<file path="config.mk">
export PLATFORM = asap7
export DESIGN_NAME = multicycle_controller
export DESIGN_NICKNAME = d
export VERILOG_FILES = /design/src/rtl/multicycle_controller.sv
export SDC_FILE = /design/constraint.sdc
export NUM_CORES = 1
export LEC_CHECK = 0
export ABC_AREA = 1
export BUFFER_PORTS_ARGS = -buffer_cell BUFx4_ASAP7_75t_R
export CORE_MARGIN = 1.5
export CORE_UTILIZATION = 60
export CORNER = TC
export DETAILED_ROUTE_END_ITERATION = 8
export GPL_TIMING_DRIVEN = 0
export PLACE_DENSITY = 0.87
export SKIP_CTS_REPAIR_TIMING = 1
export SYNTH_ARGS = -nofsm -noshare
export SYNTH_HDL_FRONTEND = slang
export SYNTH_SLANG_ARGS = --single-unit
export TNS_END_PERCENT = 50
</file>
<file path="constraint.sdc">
# times in ps, capacitances in fF
create_clock -name clock -period 860 [get_ports clock]
set_input_delay 86 -clock clock [delete_from_list [all_inputs] [get_ports clock]]
set_output_delay 86 -clock clock [all_outputs]
set_load 1 [all_outputs]
</file>
<file path="src/rtl/multicycle_controller.sv">
// rtl/multicycle_controller.sv - multicycle MIPS control FSM with memory handshake, illegal flag and retire counter
// Outputs decode from the state register; only FETCH also looks at memReady to gate irWrite/pcWrite.
module multicycle_controller (
  input  logic        clock,
  input  logic        reset,
  input  logic [5:0]  opCode,
  input  logic [5:0]  funcCode,
  input  logic        memReady,
  output logic        pcWrite,
  output logic        pcWriteCond,
  output logic        iorD,
  output logic        memRead,
  output logic        memWrite,
  output logic        irWrite,
  output logic        regWrite,
  output logic [1:0]  regDst,
  output logic [1:0]  memtoReg,
  output logic        aluSrcA,
  output logic [1:0]  aluSrcB,
  output logic [2:0]  opALU,
  output logic [1:0]  pcSource,
  output logic        illegal,
  output logic [31:0] instrCount
);

  typedef enum logic [3:0] {
    IDLE, FETCH, DECODE, MEM_ADDR, MEM_READ, MEM_WB, MEM_WRITE, R_EXEC,
    R_WB, I_EXEC, I_WB, BRANCH, JUMP, JAL, JR, HALT
  } state_t;

  localparam logic [5:0] OP_RTYPE = 6'h00, OP_J = 6'h02, OP_JAL = 6'h03, OP_BEQ = 6'h04;
  localparam logic [5:0] OP_ORI = 6'h0d, OP_LUI = 6'h0f, OP_LW = 6'h23, OP_SW = 6'h2b;
  localparam logic [5:0] FN_ADDU = 6'h21, FN_SUBU = 6'h23, FN_AND = 6'h24, FN_OR = 6'h25;
  localparam logic [5:0] FN_SLT = 6'h2a, FN_JR = 6'h08;

  localparam logic [2:0] ALU_ADD = 3'b000, ALU_SUB = 3'b001, ALU_AND = 3'b010, ALU_OR = 3'b011;
  localparam logic [2:0] ALU_SLT = 3'b100, ALU_LUI = 3'b101, ALU_ORI = 3'b110;

  state_t      state_q, state_d;
  logic        illegal_q, illegal_d;
  logic [31:0] count_q, count_d;
  logic        retire;

  always_comb begin
    state_d = state_q;
    retire  = 1'b0;
    case (state_q)
      IDLE:     state_d = FETCH;
      FETCH:    if (memReady) state_d = DECODE;
      DECODE: begin
        case (opCode)
          OP_LW, OP_SW: state_d = MEM_ADDR;
          OP_RTYPE: begin
            case (funcCode)
              FN_ADDU, FN_SUBU, FN_AND, FN_OR, FN_SLT: state_d = R_EXEC;
              FN_JR:   state_d = JR;
              default: state_d = HALT;
            endcase
          end
          OP_ORI, OP_LUI: state_d = I_EXEC;
          OP_BEQ:  state_d = BRANCH;
          OP_J:    state_d = JUMP;
          OP_JAL:  state_d = JAL;
          default: state_d = HALT;
        endcase
      end
      MEM_ADDR: state_d = (opCode == OP_SW) ? MEM_WRITE : MEM_READ;
      MEM_READ: if (memReady) state_d = MEM_WB;
      MEM_WRITE: begin
        if (memReady) begin
          state_d = FETCH;
          retire  = 1'b1;
        end
      end
      R_EXEC:   state_d = R_WB;
      I_EXEC:   state_d = I_WB;
      MEM_WB, R_WB, I_WB, BRANCH, JUMP, JAL, JR: begin
        state_d = FETCH;
        retire  = 1'b1;
      end
      HALT:     state_d = HALT;
      default:  state_d = IDLE;
    endcase
  end

  assign illegal_d = illegal_q | (state_d == HALT);
  assign count_d   = count_q + {31'd0, retire};

  always_ff @(posedge clock or negedge reset) begin
    if (!reset) begin
      state_q   <= IDLE;
      illegal_q <= 1'b0;
      count_q   <= 32'd0;
    end else begin
      state_q   <= state_d;
      illegal_q <= illegal_d;
      count_q   <= count_d;
    end
  end

  always_comb begin
    pcWrite     = 1'b0;
    pcWriteCond = 1'b0;
    iorD        = 1'b0;
    memRead     = 1'b0;
    memWrite    = 1'b0;
    irWrite     = 1'b0;
    regWrite    = 1'b0;
    regDst      = 2'b00;
    memtoReg    = 2'b00;
    aluSrcA     = 1'b0;
    aluSrcB     = 2'b00;
    opALU       = ALU_ADD;
    pcSource    = 2'b00;
    case (state_q)
      FETCH: begin
        memRead = 1'b1;
        aluSrcB = 2'b01;
        irWrite = memReady;
        pcWrite = memReady;
      end
      DECODE:   aluSrcB = 2'b11;
      MEM_ADDR: begin
        aluSrcA = 1'b1;
        aluSrcB = 2'b10;
      end
      MEM_READ: begin
        memRead = 1'b1;
        iorD    = 1'b1;
      end
      MEM_WRITE: begin
        memWrite = 1'b1;
        iorD     = 1'b1;
      end
      MEM_WB: begin
        regWrite = 1'b1;
        memtoReg = 2'b01;
      end
      R_EXEC: begin
        aluSrcA = 1'b1;
        case (funcCode)
          FN_SUBU: opALU = ALU_SUB;
          FN_AND:  opALU = ALU_AND;
          FN_OR:   opALU = ALU_OR;
          FN_SLT:  opALU = ALU_SLT;
          default: opALU = ALU_ADD;
        endcase
      end
      R_WB: begin
        regWrite = 1'b1;
        regDst   = 2'b01;
      end
      I_EXEC: begin
        aluSrcA = 1'b1;
        aluSrcB = 2'b10;
        opALU   = (opCode == OP_LUI) ? ALU_LUI : ALU_ORI;
      end
      I_WB:     regWrite = 1'b1;
      BRANCH: begin
        aluSrcA     = 1'b1;
        opALU       = ALU_SUB;
        pcWriteCond = 1'b1;
        pcSource    = 2'b01;
      end
      JUMP: begin
        pcWrite  = 1'b1;
        pcSource = 2'b10;
      end
      // PC already holds PC+4 from FETCH, so $31 gets the return address directly.
      JAL: begin
        pcWrite  = 1'b1;
        pcSource = 2'b10;
        regWrite = 1'b1;
        regDst   = 2'b10;
        memtoReg = 2'b10;
      end
      JR: begin
        pcWrite  = 1'b1;
        pcSource = 2'b11;
      end
      default: ;
    endcase
  end

  assign illegal    = illegal_q;
  assign instrCount = count_q;

endmodule

</file>
==> flow_summary_export.csv <==
group,metric,value,unit
cells_and_area,fillers,361,
routing,wirelength_m2,292,um
worst_setup_path,worstSetupStartpointType,"register",
worst_setup_path,cp.arrival,340,ps
cts,cts.sinks,37,
routing,vias_per_cell,6.09,
sta,drv_slew,0,
routing,post_drt_wl_per_cell,1.63,um
cts,ctsHtreeMaxLevel,2,
global_route,grt_pass1_wl,1.29,mm
place,dp_hpwl,678,um
routing,dr_wl_m3,401,um
global_route,use_m3,16.3,%
sta,setup_viol,0,
yosys,yosys.area.top_type,"DFFASRHQNx1",
power_and_ir_drop,sw_frac_of_total,43.4,%
routing,drt_wl_total,801,um
worst_setup_path,cp_cell_sequence,"INVx3, NOR2x1, NAND2x1, INVx1, AO21x1, OR3x1, BUFx4",
worst_setup_path,setup.worst_path.class,"register to output pin",
power_and_ir_drop,internal_power,118,uW
power_and_ir_drop,clkPwrFrac,14.0,%
routing,drt_iter0_markers,43,
yosys,synthTopCellsByCount,"INVx1, NOR2x1, DFFASRHQNx1, NAND2x1, AND3x1",
worst_setup_path,critPathLaunch,"state_q[2]$_DFF_PN0_",
cts,numCtsBuffers,5,
sta,tightestPinTransition,97.8,ps
global_route,grt.m2_usage,17.9,%
yosys,synth.area.top_cells,"DFFASRHQNx1, XOR2x2, NOR2x1",
routing,wl_m4,74,um
sta,whs,42.3,ps
power_and_ir_drop,total_power,209,uW
routing,vias,2998,
cts,cts-root-buf,"BUFx2",
sta,fmax,2350,MHz
power_and_ir_drop,leakagePower,45.0,nW
global_route,grt_remaining_overflow,0,
global_route,grt_usage,8.01,%
cells_and_area,layout.nets,446,
power_and_ir_drop,sequentialPowerShare,28.1,%
routing,dr.pass1.iters,3,
routing,drcViolationCount,0,
yosys,syn_area_per_cell,0.127,um2
power_and_ir_drop,p_switching,90.6,uW
sta,relSlewSlack,69.4,%
worst_setup_path,slowest_stage,"DFFASRHQNx1",
global_route,grt_pass1_vias,2833,
floorplan,row_count,30,
floorplan,dieWidth,11.2,um
cts,path_clk_slew,38,ps
global_route,grt_max_degree,38,
yosys,synth_area,40.8,um2
yosys,yosysWarnings,1,
place,io_buffer_count,66,
yosys,synth_async_sr_flop_share,100,%
yosys,yosysMostFrequentCell,"INVx1",
yosys,synthCells,322,
global_route,grt_use_m4,2.06,%
floorplan,start_util,61.4,%
floorplan,die_h,11.2,um
sta,finalClockSkew,6.34,ps
routing,ant_nets,0,
sta,rsz0062_at_grt,"false",
sta,fin_tns_setup,0,ps
worst_setup_path,cp_slowest_stage_delay,92,ps
power_and_ir_drop,ir_drop,1200,uV
cts,clk_latency,55,ps
floorplan,coreArea,66.5,um2
floorplan,dieArea,126,um2
yosys,synth_ff_type,"DFFASRHQNx1",
cts,cts_tree,"built",
worst_hold_path,hold_path.class,"input pin to asynchronous set/reset pin",
power_and_ir_drop,powerDensity,4050,nW/um2
sta,period_needed,426,ps
global_route,gr-max-usage-layer,"M2",
yosys,ys_seq_elements,37,
sta,fin_crit_sh,49.5,%
worst_setup_path,worstPathRequired,774,ps
place,place.gp.congestion,0.527,
worst_setup_path,r2r_start,"state_q[2]$_DFF_PN0_",
cells_and_area,drive_above_1_share,30.6,%
worst_setup_path,crit_fanout,6,
yosys,synth_top_area_share,34.4,%
floorplan,io_pins,67,
cts,clk_path_buf_depth,2,
cells_and_area,area_growth,26.4,%
outcome,status,"finished, final reports clean",
cells_and_area,num_antenna_cells,0,
yosys,yosysUniqueCellTypes,30,
power_and_ir_drop,p_comb_share,57.9,%
yosys,seq_area_frac_synth,34.4,%
worst_setup_path,cp-end-kind,"output pin",
sta,hold_violations,0,
run,cap_viol_max_count,0,
[metal layers]
metal | share of wire (%) | vias up
M1 | - | 1159
M2 | 36 | 1607
M3 | 50 | 184
M4 | 9.2 | 48
M5 | 4.1 | 0
M6 | 0 | 0
M7 | 0 | -
[cells in the final DEF, fill, tap and decap left out, types with 10 or more instances in the layout]
cell type / count
DFFASRHQNx1: 37
NOR2x1: 38
AND3x1: 27
XOR2x2: 21
BUFx4: 66
AND2x2: 12
TIEHIx1: 37
INVx1: 65
AO21x1: 10
NAND2x1: 37
OR3x1: 10
[cell families (layout without fill, tap and decap cells)]
group	after synthesis	after routing	synth area share (%)
simple gates	158	158	39.5
other cells	1	37	0.107
compound gates	27	27	6.93
buf+inv	73	147	8.68
xor+xnor	26	26	10.4
flops	37	37	34.4
[power by group through the flow]
stage	clock [mW]	combinational, mW	sequential [mW]
after global placement	0	0.120	0.0603
after detailed placement	0	0.122	0.0604
after CTS	0.0297	0.122	0.0589
after floorplan	0	0.0863	0.0597
after global routing	0.0308	0.127	0.0594
final	0.0293	0.121	0.0588
[critical path: cells and delay by family, from the launching register on]
kind	cells	cell delay, ps
flip-flops	1	92
AND/OR/NAND/NOR	3	98
AO/OA/AOI/OAI	1	25
buffers and inverters	3	70
[metrics by stage]
step	setup slack [ps]	std cells	utilization, %	area (um2)
global route	419	492	77.6	51.6
global placement	494	484	76.5	50.9
finish	434	492	77.6	51.6
detailed placement	492	484	76.5	50.9
CTS	434	492	77.6	51.6
floorplan	523	358	-	42.4
[worst paths after layout]
path | end | slack [ps] | depth (start not counted)
worst min-delay path | instrCount[21]$_DFF_PN0_ | 42 | 1
worst max-delay path | opALU[0] | 434 | 7
worst min register to register | illegal$_DFF_PN0_ | 54 | 1
max in group asynchronous | instrCount[0]$_DFF_PN0_ | 790 | 1
min in group clock | illegal$_DFF_PN0_ | 54 | 1
worst max register to register | instrCount[13]$_DFF_PN0_ | 483 | 9
[layout make-up]
cell class / instances / area, um2 / area share (%)
buffer: 3 / 0.365 / 0.707
clock buffer: 6 / 0.569 / 1.10
clock inverter: 2 / 0.146 / 0.283
inverter: 70 / 3.18 / 6.16
multi-input combinational: 211 / 23.2 / 45.0
sequential: 37 / 14.0 / 27.2
tap: 60 / 1.75 / 3.39
tie: 37 / 1.62 / 3.14
timing repair buffer: 66 / 6.74 / 13.1
[flip-flops by register name (all words and copies together) (netlist names)]
register    cells
instrCount     32
state_q         4
illegal         1
(Power assumes the default switching activity.)
